$ cat src/rtl/serial_add_sub_pkg.sv
// serial_add_sub_pkg: shared FSM state encoding and operation-mode constants
package serial_add_sub_pkg;

    typedef enum logic [1:0] {
        IDLE,
        RUN,
        DONE
    } state_e;

    localparam logic MODE_ADD = 1'b0;
    localparam logic MODE_SUB = 1'b1;

endpackage

$ cat src/rtl/serial_add_sub_if.sv
// serial_add_sub_if: request/result bundle between a requester and the serial adder
interface serial_add_sub_if #(
    parameter int WIDTH = 8
);
    logic             start;
    logic             mode;
    logic [WIDTH-1:0] a;
    logic [WIDTH-1:0] b;
    logic             busy;
    logic             done;
    logic [WIDTH-1:0] sum;
    logic             cout;
    logic             ovf;
    logic             zero;

    modport master (output start, mode, a, b, input busy, done, sum, cout, ovf, zero);
    modport slave  (input start, mode, a, b, output busy, done, sum, cout, ovf, zero);
endinterface

$ cat src/rtl/serial_add_sub_add_digit.sv
// add_digit: combinational DIGIT-bit adder with carry out and carry into its top bit
module add_digit #(
    parameter int DIGIT = 1
) (
    input  logic [DIGIT-1:0] x,
    input  logic [DIGIT-1:0] y,
    input  logic             cin,
    output logic [DIGIT-1:0] s,
    output logic             cout,
    output logic             cmsb
);
    assign {cout, s} = {1'b0, x} + {1'b0, y} + {{DIGIT{1'b0}}, cin};
    // The carry entering the top bit is recovered from that bit's sum and operands.
    assign cmsb = s[DIGIT-1] ^ x[DIGIT-1] ^ y[DIGIT-1];
endmodule

$ cat src/rtl/serial_add_sub.sv
// serial_add_sub: digit-serial add/subtract with start/done handshake and status flags
module serial_add_sub
    import serial_add_sub_pkg::*;
#(
    parameter int WIDTH = 8,
    parameter int DIGIT = 1
) (
    input logic            clk,
    input logic            rst_n,
    serial_add_sub_if.slave bus
);
    localparam int STEPS = WIDTH / DIGIT;
    localparam int CW    = $clog2(STEPS + 1);

    if (WIDTH < 2 || WIDTH > 64 || DIGIT < 1 || WIDTH % DIGIT != 0) begin : g_bad_param
        $error("serial_add_sub: WIDTH must be 2..64 and a multiple of DIGIT");
    end

    state_e           state_q;
    logic [WIDTH-1:0] a_q, b_q, res_q, sum_q, res_d;
    logic [CW-1:0]    cnt_q;
    logic             carry_q, cmsb_q, busy_q, done_q, cout_q, ovf_q, zero_q;
    logic [DIGIT-1:0] s;
    logic             c_out, c_msb;

    add_digit #(.DIGIT(DIGIT)) u_add (
        .x    (a_q[DIGIT-1:0]),
        .y    (b_q[DIGIT-1:0]),
        .cin  (carry_q),
        .s    (s),
        .cout (c_out),
        .cmsb (c_msb)
    );

    // New digit enters at the MSB side so the result is LSB-aligned after STEPS shifts.
    assign res_d = (res_q >> DIGIT) | (WIDTH'(s) << (WIDTH - DIGIT));

    // FSM and datapath: accept in IDLE/DONE, one digit per RUN cycle, latch results entering DONE
    always_ff @(posedge clk or negedge rst_n) begin
        if (!rst_n) begin
            state_q <= IDLE;
            a_q     <= '0;
            b_q     <= '0;
            res_q   <= '0;
            cnt_q   <= '0;
            carry_q <= 1'b0;
            cmsb_q  <= 1'b0;
            busy_q  <= 1'b0;
            done_q  <= 1'b0;
            sum_q   <= '0;
            cout_q  <= 1'b0;
            ovf_q   <= 1'b0;
            zero_q  <= 1'b0;
        end else begin
            done_q <= 1'b0;
            case (state_q)
                IDLE, DONE: begin
                    if (bus.start) begin
                        a_q     <= bus.a;
                        b_q     <= (bus.mode == MODE_SUB) ? ~bus.b : bus.b;
                        carry_q <= (bus.mode == MODE_SUB);
                        cnt_q   <= '0;
                        busy_q  <= 1'b1;
                        state_q <= RUN;
                    end else begin
                        state_q <= IDLE;
                    end
                end
                RUN: begin
                    if (cnt_q == CW'(STEPS)) begin
                        state_q <= DONE;
                        busy_q  <= 1'b0;
                        done_q  <= 1'b1;
                        sum_q   <= res_q;
                        cout_q  <= carry_q;
                        ovf_q   <= cmsb_q ^ carry_q;
                        zero_q  <= (res_q == '0);
                    end else begin
                        a_q     <= a_q >> DIGIT;
                        b_q     <= b_q >> DIGIT;
                        res_q   <= res_d;
                        carry_q <= c_out;
                        cmsb_q  <= c_msb;
                        cnt_q   <= cnt_q + CW'(1);
                    end
                end
                default: state_q <= IDLE;
            endcase
        end
    end

    assign bus.busy = busy_q;
    assign bus.done = done_q;
    assign bus.sum  = sum_q;
    assign bus.cout = cout_q;
    assign bus.ovf  = ovf_q;
    assign bus.zero = zero_q;
endmodule
$ cat src/flat_wrapper.sv
// flat-port wrapper written by rule: the top's interface ports become plain ports
module serial_add_sub_flat import serial_add_sub_pkg::*;
#(
    parameter int WIDTH = 8,
    parameter int DIGIT = 1
)
  (clk, rst_n, bus_start, bus_mode, bus_a, bus_b, bus_busy, bus_done, bus_sum, bus_cout, bus_ovf, bus_zero);
  serial_add_sub_if #(.WIDTH(WIDTH)) bus_i ();
  input logic clk;
  input logic rst_n;
  input wire logic [$bits(bus_i.start)-1:0] bus_start;
  input wire logic [$bits(bus_i.mode)-1:0] bus_mode;
  input wire logic [$bits(bus_i.a)-1:0] bus_a;
  input wire logic [$bits(bus_i.b)-1:0] bus_b;
  output wire logic [$bits(bus_i.busy)-1:0] bus_busy;
  output wire logic [$bits(bus_i.done)-1:0] bus_done;
  output wire logic [$bits(bus_i.sum)-1:0] bus_sum;
  output wire logic [$bits(bus_i.cout)-1:0] bus_cout;
  output wire logic [$bits(bus_i.ovf)-1:0] bus_ovf;
  output wire logic [$bits(bus_i.zero)-1:0] bus_zero;
  assign bus_i.start = bus_start;
  assign bus_i.mode = bus_mode;
  assign bus_i.a = bus_a;
  assign bus_i.b = bus_b;
  assign bus_busy = bus_i.busy;
  assign bus_done = bus_i.done;
  assign bus_sum = bus_i.sum;
  assign bus_cout = bus_i.cout;
  assign bus_ovf = bus_i.ovf;
  assign bus_zero = bus_i.zero;
  serial_add_sub #(.WIDTH(WIDTH), .DIGIT(DIGIT)) u_core (.clk(clk), .rst_n(rst_n), .bus(bus_i));
endmodule
$ cat config.mk
export PLATFORM = asap7
export DESIGN_NAME = serial_add_sub_flat
export DESIGN_NICKNAME = d
export VERILOG_FILES = /design/src/rtl/serial_add_sub_pkg.sv /design/src/rtl/serial_add_sub_if.sv /design/src/rtl/serial_add_sub_add_digit.sv /design/src/rtl/serial_add_sub.sv /design/src/flat_wrapper.sv
export SDC_FILE = /design/constraint.sdc
export NUM_CORES = 1
export LEC_CHECK = 0
export ABC_AREA = 1
export BUFFER_PORTS_ARGS = -buffer_cell BUFx2_ASAP7_75t_R
export CORE_UTILIZATION = 35
export CORNER = TC
export DETAILED_ROUTE_END_ITERATION = 8
export GPL_TIMING_DRIVEN = 0
export PLACE_DENSITY = 0.65
export SLEW_MARGIN = 20
export SYNTH_ARGS = -nofsm -noshare
export SYNTH_HDL_FRONTEND = slang
export SYNTH_SLANG_ARGS = --single-unit
$ cat constraint.sdc
# times in ps, capacitances in fF
create_clock -name clk -period 477 [get_ports clk]
set_clock_uncertainty 10 [all_clocks]
set_input_delay 23.85 -clock clk [delete_from_list [all_inputs] [get_ports clk]]
set_output_delay 23.85 -clock clk [all_outputs]
set_load 1 [all_outputs]
==> run_results.csv, run 1 <==
group,metric,value,unit
run_status,run_status,"complete, no violations",
hold_path,hold_class,"input port to flop",
clock_tree,clock_path_buffers,2,
sta,max_slew_margin,0.3666,
die,io_pins,33,
worst_setup_path,cp_max_fo,10,
yosys,yosys-top-cells-area,"DFFASRHQNx1 47%, NAND2x1 9.1%, OAI21x1 8.0%",
clock_tree,insertion_delay,58,ps
clock_tree,h-tree-depth,2,
yosys,seq_area_frac_synth,0.4687,
layout,syn_to_final_growth,23.96,%
drt,highest_layer,"M5",
drt,route.detailed.drc,0,
run,cap_violations,0,
yosys,synthCells,255,
clock_tree,cts.reportedPaths.clkPinSlew,46,ps
placement,dp_slack,178.0,ps
sta,fin_crit,320.0,ps
worst_setup_path,cp-end-kind,"flop",
clock_tree,numClockSinks,45,
die,dieHeight,12.20,um
worst_setup_path,cp_top_family,"flip-flops",
yosys,ys_warn_count,1,
drt,vias,2323,
yosys,netlist_area,36.39,um^2
grt,grt_usage,0.05204,
yosys,async_flop_share,1.000,
layout,nets,382,
yosys,netlist.top_cell.by_area,"DFFASRHQNx1",
sta,worst_pin_slew,202.7,ps
layout,fin_area,45.11,um^2
pwr,power_density,12780,nW/um^2
clock_tree,numCtsBuffers,5,
worst_setup_path,cpPeakStageDelay,91,ps
sta,fin_tns_setup,0,ps
worst_setup_path,cp_data_arrival_time,352,ps
pwr,peakVddDrop,0.004021,V
layout,post_route_cells_drive_above_1_share,0.2514,
die,dieArea,148.7,um^2
die,rows,37,
drt,routed_wl,601,um
grt,first_global_vias,2262,
yosys,synth_top_flop_cell,"DFFASRHQNx1",
sta,finalCritPeriodShare,0.6708,
worst_setup_path,cp.buffers_inverters,3,
drt,ant_nets,0,
placement,gp_congestion,0.5102,
yosys,synth_common_cells,"45 x DFFASRHQNx1, 40 x INVx1, 38 x NAND2x1",
sta,rsz0062_at_grt,"no",
worst_setup_path,startpoint_type,"flop",
drt,firstDrtPassIters,4,
sta,whs,2.371,ps
drt,wl_m2,242,um
clock_tree,clockRootBuffer,"BUFx2",
drt,wl_per_cell,1.378,um
die,start_util,0.3588,
drt,drtIter0Drc,43,
drt,vias_per_cell,5.328,
die,fp.dieW,12.20,um
drt,m4_length,49,um
grt,grt_max_degree,46,
sta,worst_slack,157.0,ps
grt,grt_pass1_wl,1.033,mm
drt,dr_wl_m3,299,um
yosys,yosysMostFrequentCell,"DFFASRHQNx1",
grt,grt_overflow,0,
worst_setup_path,path_class,"flop to flop",
sta,setup_viol,0,
yosys,synth.top_cell.area_share,0.4687,
placement,io_buffers,31,
yosys,synth_cell_types,22,
placement,post-dp-hpwl,438.5,um
placement,placed_area,42.73,um^2
worst_setup_path,worst_path_max_delay_cell,"DFFASRHQNx1",
yosys,synth_seq_cells,45,
yosys,syn_area_per_cell,0.1427,um^2
pwr,p_leak,0.02775,uW
worst_setup_path,worstPathCellList,"INVx2, NOR2x1, AOI21x1, NOR2x2, BUFx6f, OAI21x1, BUFx2",
layout,antenna_cells,0,
sta,fmax,3.125,GHz
worst_setup_path,worstPathRequired,509,ps
sta,maxSlewViolCount,0,
die,coreArea,101.4,um^2
sta,finalHoldViolCount,0,
clock_tree,cts_tree,"done",
## area by class of cell
type / instances / area (um^2)
Clock buffer: 5 / 0.3645
Sequential cell: 45 / 17.06
Tie cell: 45 / 1.968
Multi-Input combinational cell: 155 / 16.48
Timing Repair Buffer: 55 / 4.010
Clock inverter: 3 / 0.2624
Inverter: 43 / 1.925
Fill cell: 510 / 56.31
Buffer: 11 / 0.8894
Tap cell: 74 / 2.158
## registers in the layout (all words and copies together) (netlist names)
register / count
u_core.cmsb_q: 1
u_core.state_q: 2
u_core.cnt_q: 4
u_core.bus.done: 1
u_core.b_q: 8
u_core.bus.sum: 8
u_core.carry_q: 1
u_core.bus.cout: 1
u_core.bus.busy: 1
u_core.bus.zero: 1
u_core.res_q: 8
u_core.bus.ovf: 1
u_core.a_q: 8
## worst reg2reg max path: stages (launching register included)
cell         delay [ps]
DFFASRHQNx1          91
INVx2                24
NOR2x1               20
AOI21x1              44
NOR2x2               43
BUFx6f               37
OAI21x1              17
BUFx2                20
## where the power goes
group | total [uW] | internal (uW) | switching (uW)
combinational | 325 | 132 | 193
sequential | 198 | 168 | 30.3
clock | 53.3 | 14.1 | 39.2
total | 576 | 314 | 263
## stage by stage
| stage | cells | power [uW] | utilization |
|---|---|---|---|
| 3_5_place_dp | 404 | 513.1 | 0.4214 |
| 5_1_grt | 436 | 602.1 | 0.4448 |
| 6_report | 436 | 576.4 | 0.4448 |
| 4_1_cts | 436 | 580.6 | 0.4448 |
| 2_1_floorplan | 299 | 466.4 | - |
| 3_3_place_gp | 404 | 509.1 | 0.4214 |
## kinds of logic (layout without fill, tap and decap cells)
family,Yosys count,count (layout),share of synthesized area
AOI/OAI and AO/OA,53,53,0.1506
adders and majority gates,1,1,0.005609
xor gates and xnor gates,9,9,0.03966
DFF,45,45,0.4687
buffers and inverters,54,117,0.07732
other,1,45,0.001202
and+or+nand+nor,92,92,0.2568
## cells in the final DEF, fill, tap and decap left out
master and n:
INVx2 3, XNOR2x2 6, XOR2x2 3, TIEHIx1 45
OAI21x1 25, BUFx2 69, AND3x1 3, INVx3 1
INVx4 1, NAND2x1 38, OR3x1 1, NAND2x2 2
BUFx3 1, BUFx6f 1, AND2x2 2, DFFASRHQNx1 45
NAND3x1 15, INVx5 1, AND4x1 2, AOI21x1 4
INVx1 40, FAx1 1, NOR2x2 1, AO21x1 24
NOR2x1 28
## repair_timing
action / CTS / global route
endpoints found under the hold margin: 61 / 0
hold buffers: 24 / 0
gates resized for setup: 0 / 0
setup buffers: 0 / 0
## path summary, 6_finish.rpt
kind,startpoint,endpoint,slack [ps],cells after the start
max,u_core.cnt_q[2]$_DFFE_PN0P_,u_core.a_q[5]$_DFFE_PN0P_,157,7
min,bus_a[6],u_core.a_q[6]$_DFFE_PN0P_,2,5
min reg2reg,u_core.b_q[7]$_DFFE_PN0P_,u_core.b_q[7]$_DFFE_PN0P_,48,1
min in group asynchronous,rst_n,u_core.bus.sum[6]$_DFFE_PN0P_,5,2
max in group asynchronous,rst_n,u_core.a_q[1]$_DFFE_PN0P_,409,2
max reg2reg,u_core.cnt_q[2]$_DFFE_PN0P_,u_core.a_q[5]$_DFFE_PN0P_,157,7
## layer usage
layer  vias up  track usage
M1         950            -
M3          89       0.1046
M6           0            0
M2        1270       0.1190
M5           0      0.01216
M7           -            0
M4          14      0.01871
No activity file was read; power rests on OpenSTA's default activity.
==> run 2, diff against run 1 <==
==> constraint.sdc (replaced) <==
# times in ps, capacitances in fF
create_clock -name clk -period 320 [get_ports clk]
set_clock_uncertainty 10 [all_clocks]
set_input_delay 16 -clock clk [delete_from_list [all_inputs] [get_ports clk]]
set_output_delay 16 -clock clk [all_outputs]
set_load 1 [all_outputs]
==> run_results.csv, run 2 (same netlist as run 1, synthesis figures left out) <==
group,metric,value,unit
placement,post-dp-hpwl,438.5,um
sta,fmax,3.259,GHz
worst_setup_path,rrSetupSlack,13,ps
clock_tree,h-tree-depth,2,
layout,syn_to_final_growth,26.36,%
drt,wl_m2,244,um
sta,rsz0062_at_grt,"no",
placement,gp_congestion,0.5102,
sta,fin_crit,306.9,ps
clock_tree,clockRootBuffer,"BUFx2",
sta,fin_tns_setup,0,ps
grt,first_global_vias,2309,
clock_tree,cts_tree,"done",
layout,fin_area,45.99,um^2
die,dieArea,148.7,um^2
die,fp.dieW,12.20,um
drt,dr_wl_m3,308,um
placement,place_inst,404,
drt,wl_per_cell,1.366,um
sta,setup_viol,0,
worst_setup_path,path_class,"flop to flop",
die,dieHeight,12.20,um
run_status,run_status,"complete, no violations",
grt,grt_max_degree,41,
drt,vias_per_cell,5.350,
clock_tree,cts.repair.resized,0,
layout,antenna_cells,0,
pwr,power_density,18690,nW/um^2
worst_setup_path,worstReg2RegStart,"u_core.cnt_q[2]$_DFFE_PN0P_",
sta,maxSlewViolCount,0,
layout,layout_common_cells,"81 x BUFx2, 45 x DFFASRHQNx1, 45 x TIEHIx1",
pwr,p_comb_frac,0.564,
drt,vias,2397,
pwr,seqPwrFrac,0.343,
clock_tree,ctsHoldBuffers,36,
worst_setup_path,startpoint,"u_core.cnt_q[2]$_DFFE_PN0P_",
sta,finalCritPeriodShare,0.9590,
grt,grt_pass1_wl,1.048,mm
pwr,peakVddDrop,0.005991,V
clock_tree,insertion_delay,58,ps
worst_setup_path,worstPathRequired,348,ps
sta,worst_pin_slew,177.5,ps
pwr,switching_share,0.4563,
run,cap_violations,0,
layout,final_cells,448,
grt,grt_overflow,0,
layout,nets,394,
clock_tree,numClockSinks,45,
drt,drtIter0Drc,48,
die,coreArea,101.4,um^2
worst_setup_path,cp_data_arrival_time,335,ps
placement,placed_area,42.73,um^2
worst_setup_path,cp-endpoint,"u_core.b_q[5]$_DFFE_PN0P_",
worst_setup_path,startpoint_type,"flop",
worst_setup_path,cp-end-kind,"flop",
layout,post_route_cells_drive_above_1_share,0.2754,
drt,firstDrtPassIters,4,
die,rows,37,
drt,route.detailed.drc,0,
drt,m4_length,49,um
pwr,clock_power_share,0.093,
pwr,p_leak,0.02862,uW
placement,io_buffers,31,
clock_tree,cts_setup_buffers,0,
pwr,internal_power,467.2,uW
clock_tree,clock_path_buffers,2,
layout,final_common_cell,"BUFx2",
die,io_pins,33,
sta,max_slew_margin,0.4453,
hold_path,hold_class,"input port to flop",
pwr,p_switching,392.1,uW
worst_setup_path,cp_max_fo,10,
worst_setup_path,r2r_cells,6,
grt,grt_usage,0.05303,
clock_tree,cts.reportedPaths.clkPinSlew,46,ps
sta,finalHoldViolCount,0,
die,start_util,0.3588,
drt,routed_wl,612,um
drt,ant_nets,0,
clock_tree,numCtsBuffers,5,
worst_setup_path,rr_endpoint,"u_core.b_q[5]$_DFFE_PN0P_",
## run 2: layer usage
| metal | vias to the layer above | part of all wire | track usage |
|---|---|---|---|
| M1 | 974 | - | - |
| M6 | 0 | 0 | 0 |
| M3 | 83 | 0.50 | 0.1074 |
| M5 | 0 | 0.016 | 0.01216 |
| M2 | 1326 | 0.40 | 0.1205 |
| M4 | 14 | 0.080 | 0.01898 |
| M7 | - | 0 | 0 |
## run 2: worst min path at each step
stage | startpoint | end | slack [ps] | depth (start not counted)
floorplan | rst_n | u_core.a_q[0]$_DFFE_PN0P_ | -15 | 0
global placement | bus_a[7] | u_core.a_q[7]$_DFFE_PN0P_ | 32 | 3
detailed placement | bus_a[7] | u_core.a_q[7]$_DFFE_PN0P_ | 33 | 3
CTS | bus_b[6] | u_core.b_q[6]$_DFFE_PN0P_ | 2 | 5
global route | bus_b[6] | u_core.b_q[6]$_DFFE_PN0P_ | 2 | 5
finish | bus_b[2] | u_core.b_q[2]$_DFFE_PN0P_ | 4 | 5
## run 2: metrics by stage
| step | setup slack [ps] | total power, uW | hold WS (ps) | utilization |
|---|---|---|---|---|
| 6_report | 13.12 | 859.4 | 3.925 | 0.4534 |
| 5_1_grt | 2.404 | 897.0 | 2.013 | 0.4534 |
| 4_1_cts | 15.42 | 864.9 | 2.324 | 0.4534 |
| 3_5_place_dp | 20.96 | 764.8 | 33.27 | 0.4214 |
| 3_3_place_gp | 22.98 | 758.9 | 32.38 | 0.4214 |
| 2_1_floorplan | 50.64 | 695.2 | -15.16 | - |
## run 2: cell type report
cell class              count  area [um^2]
plain buffers              11       0.8894
clock buffers               5       0.3645
clock inverters             3       0.2624
fillers                   512        55.43
inverters                  43        1.925
multi-input cells         155        16.48
flip-flops and latches     45        17.06
well taps                  74        2.158
tie cells                  45        1.968
repair buffers             67        4.884
## run 2: worst max-delay path, stage by stage (launching register included)
cell and delay [ps]:
DFFASRHQNx1 91, INVx2 23, NOR2x1 20, AOI21x1 44, NOR2x2 42, BUFx6f 36, OAI21x1 16
## run 2: power by group through the flow
stage	clock, uW	combinational (uW)	sequential [uW]
finish	79.7	485	295
detailed placement	0	464	301
global placement	0	459	300
floorplan	0	400	295
global route	85.2	513	299
CTS	80.9	489	295
==> run 3, diff against run 2 <==
--- a/config.mk
+++ b/config.mk
@@ -11,7 +11,7 @@
 export CORNER = TC
 export DETAILED_ROUTE_END_ITERATION = 8
 export GPL_TIMING_DRIVEN = 0
-export PLACE_DENSITY = 0.65
+export PLACE_DENSITY = 0.55
 export SLEW_MARGIN = 20
 export SYNTH_ARGS = -nofsm -noshare
 export SYNTH_HDL_FRONTEND = slang
==> run_results.csv, run 3 (same netlist as run 1, synthesis figures left out) <==
group,metric,value,unit
sta,maxSlewViolCount,0,
layout,nets,392,
worst_setup_path,cp_max_fo,10,
layout,post_route_cells_drive_above_1_share,0.2715,
clock_tree,numCtsBuffers,5,
layout,fin_area,45.91,um^2
clock_tree,h-tree-depth,2,
die,dieHeight,12.20,um
grt,grt_usage,0.05427,
die,dieArea,148.7,um^2
layout,layout_common_cells,"79 x BUFx2, 45 x DFFASRHQNx1, 45 x TIEHIx1",
sta,fin_tns_setup,0,ps
layout,syn_to_final_growth,26.16,%
sta,finalCritPeriodShare,0.9648,
sta,worst_slack,11.27,ps
clock_tree,cts_setup_buffers,0,
die,io_pins,33,
placement,dp_slack,17.41,ps
drt,wl_m2,254,um
die,fp.dieW,12.20,um
die,rows,37,
hold_path,hold_class,"input port to asynchronous set/reset pin",
clock_tree,ctsHoldBuffers,33,
sta,whs,-2.986,ps
sta,finalHoldViolCount,3,
pwr,p_total,865.5,uW
run_status,run_status,"finished, violations left",
sta,fin_crit,308.7,ps
sta,max_slew_margin,0.3487,
drt,ant_nets,0,
worst_setup_path,cp-end-kind,"flop",
drt,dr_wl_m3,317,um
placement,placed_area,42.73,um^2
drt,m4_length,36,um
pwr,power_density,18850,nW/um^2
placement,post-dp-hpwl,438,um
clock_tree,numClockSinks,45,
drt,drtIter0Drc,45,
placement,io_buffers,31,
pwr,peakVddDrop,0.004889,V
die,coreArea,101.4,um^2
clock_tree,clock_path_buffers,2,
sta,rsz0062_at_grt,"no",
clock_tree,cts_tree,"done",
layout,final_common_cell,"BUFx2",
pwr,p_leak,0.02859,uW
clock_tree,cts.repair.resized,0,
drt,vias,2402,
die,start_util,0.3588,
worst_setup_path,path_class,"flop to flop",
worst_setup_path,cp_data_arrival_time,336,ps
run,cap_violations,0,
drt,route.detailed.drc,0,
grt,grt_pass1_wl,1.060,mm
sta,worst_pin_slew,208.4,ps
worst_setup_path,startpoint_type,"flop",
clock_tree,cts.reportedPaths.clkPinSlew,44,ps
drt,routed_wl,626,um
drt,firstDrtPassIters,3,
drt,vias_per_cell,5.386,
drt,wl_per_cell,1.404,um
layout,antenna_cells,0,
grt,first_global_vias,2384,
placement,gp_congestion,0.4943,
grt,grt_max_degree,46,
sta,fmax,3.239,GHz
worst_setup_path,worstPathRequired,348,ps
clock_tree,insertion_delay,57,ps
clock_tree,clockRootBuffer,"BUFx2",
sta,setup_viol,0,
run_status,failed_checks,"hold timing",
grt,grt_overflow,0,
[run 3: path summary, 6_finish.rpt]
kind / from / end / slack (ps) / cells past startpoint
worst max-delay path: u_core.cnt_q[2]$_DFFE_PN0P_ / u_core.carry_q$_DFFE_PN0P_ / 11 / 6
worst min-delay path: rst_n / u_core.bus.done$_DFF_PN0_ / -3 / 2
worst max register to register: u_core.cnt_q[2]$_DFFE_PN0P_ / u_core.carry_q$_DFFE_PN0P_ / 11 / 6
worst min register to register: u_core.a_q[7]$_DFFE_PN0P_ / u_core.a_q[7]$_DFFE_PN0P_ / 43 / 1
max in group asynchronous: rst_n / u_core.a_q[4]$_DFFE_PN0P_ / 258 / 2
min in group clk: bus_b[6] / u_core.b_q[6]$_DFFE_PN0P_ / 2 / 5
[run 3: layout make-up]
type / count / area (um^2)
clock inverters: 2 / 0.1604
repair buffers: 65 / 4.739
well taps: 74 / 2.158
plain buffers: 11 / 0.8894
tie cells: 45 / 1.968
flip-flops and latches: 45 / 17.06
multi-input cells: 155 / 16.48
clock buffers: 6 / 0.5395
fillers: 560 / 55.51
inverters: 43 / 1.925
[run 3: worst max-delay path, cell delays in order (launching register included)]
cell,delay (ps)
DFFASRHQNx1,89
INVx2,23
NOR2x1,19
AOI21x1,46
NOR2x2,43
BUFx6f,35
OAI21x1,17
[run 3: layer usage]
layer | vias up | GRT usage | share of wire
M1 | 970 | - | -
M2 | 1333 | 0.1162 | 0.41
M3 | 79 | 0.1160 | 0.51
M4 | 20 | 0.01871 | 0.058
M5 | 0 | 0.01299 | 0.027
M6 | 0 | 0 | 0
M7 | - | 0 | 0
[run 3: through the flow]
step,std cells,utilization
2_1_floorplan,299,-
3_3_place_gp,404,0.4214
3_5_place_dp,404,0.4214
4_1_cts,445,0.4520
5_1_grt,446,0.4527
6_report,446,0.4527
[run 3: power by group]
| part | internal, uW | switching (uW) |
|---|---|---|
| Clock | 29.3 | 56.9 |
| Sequential | 250 | 43.6 |
| Combinational | 196 | 290 |
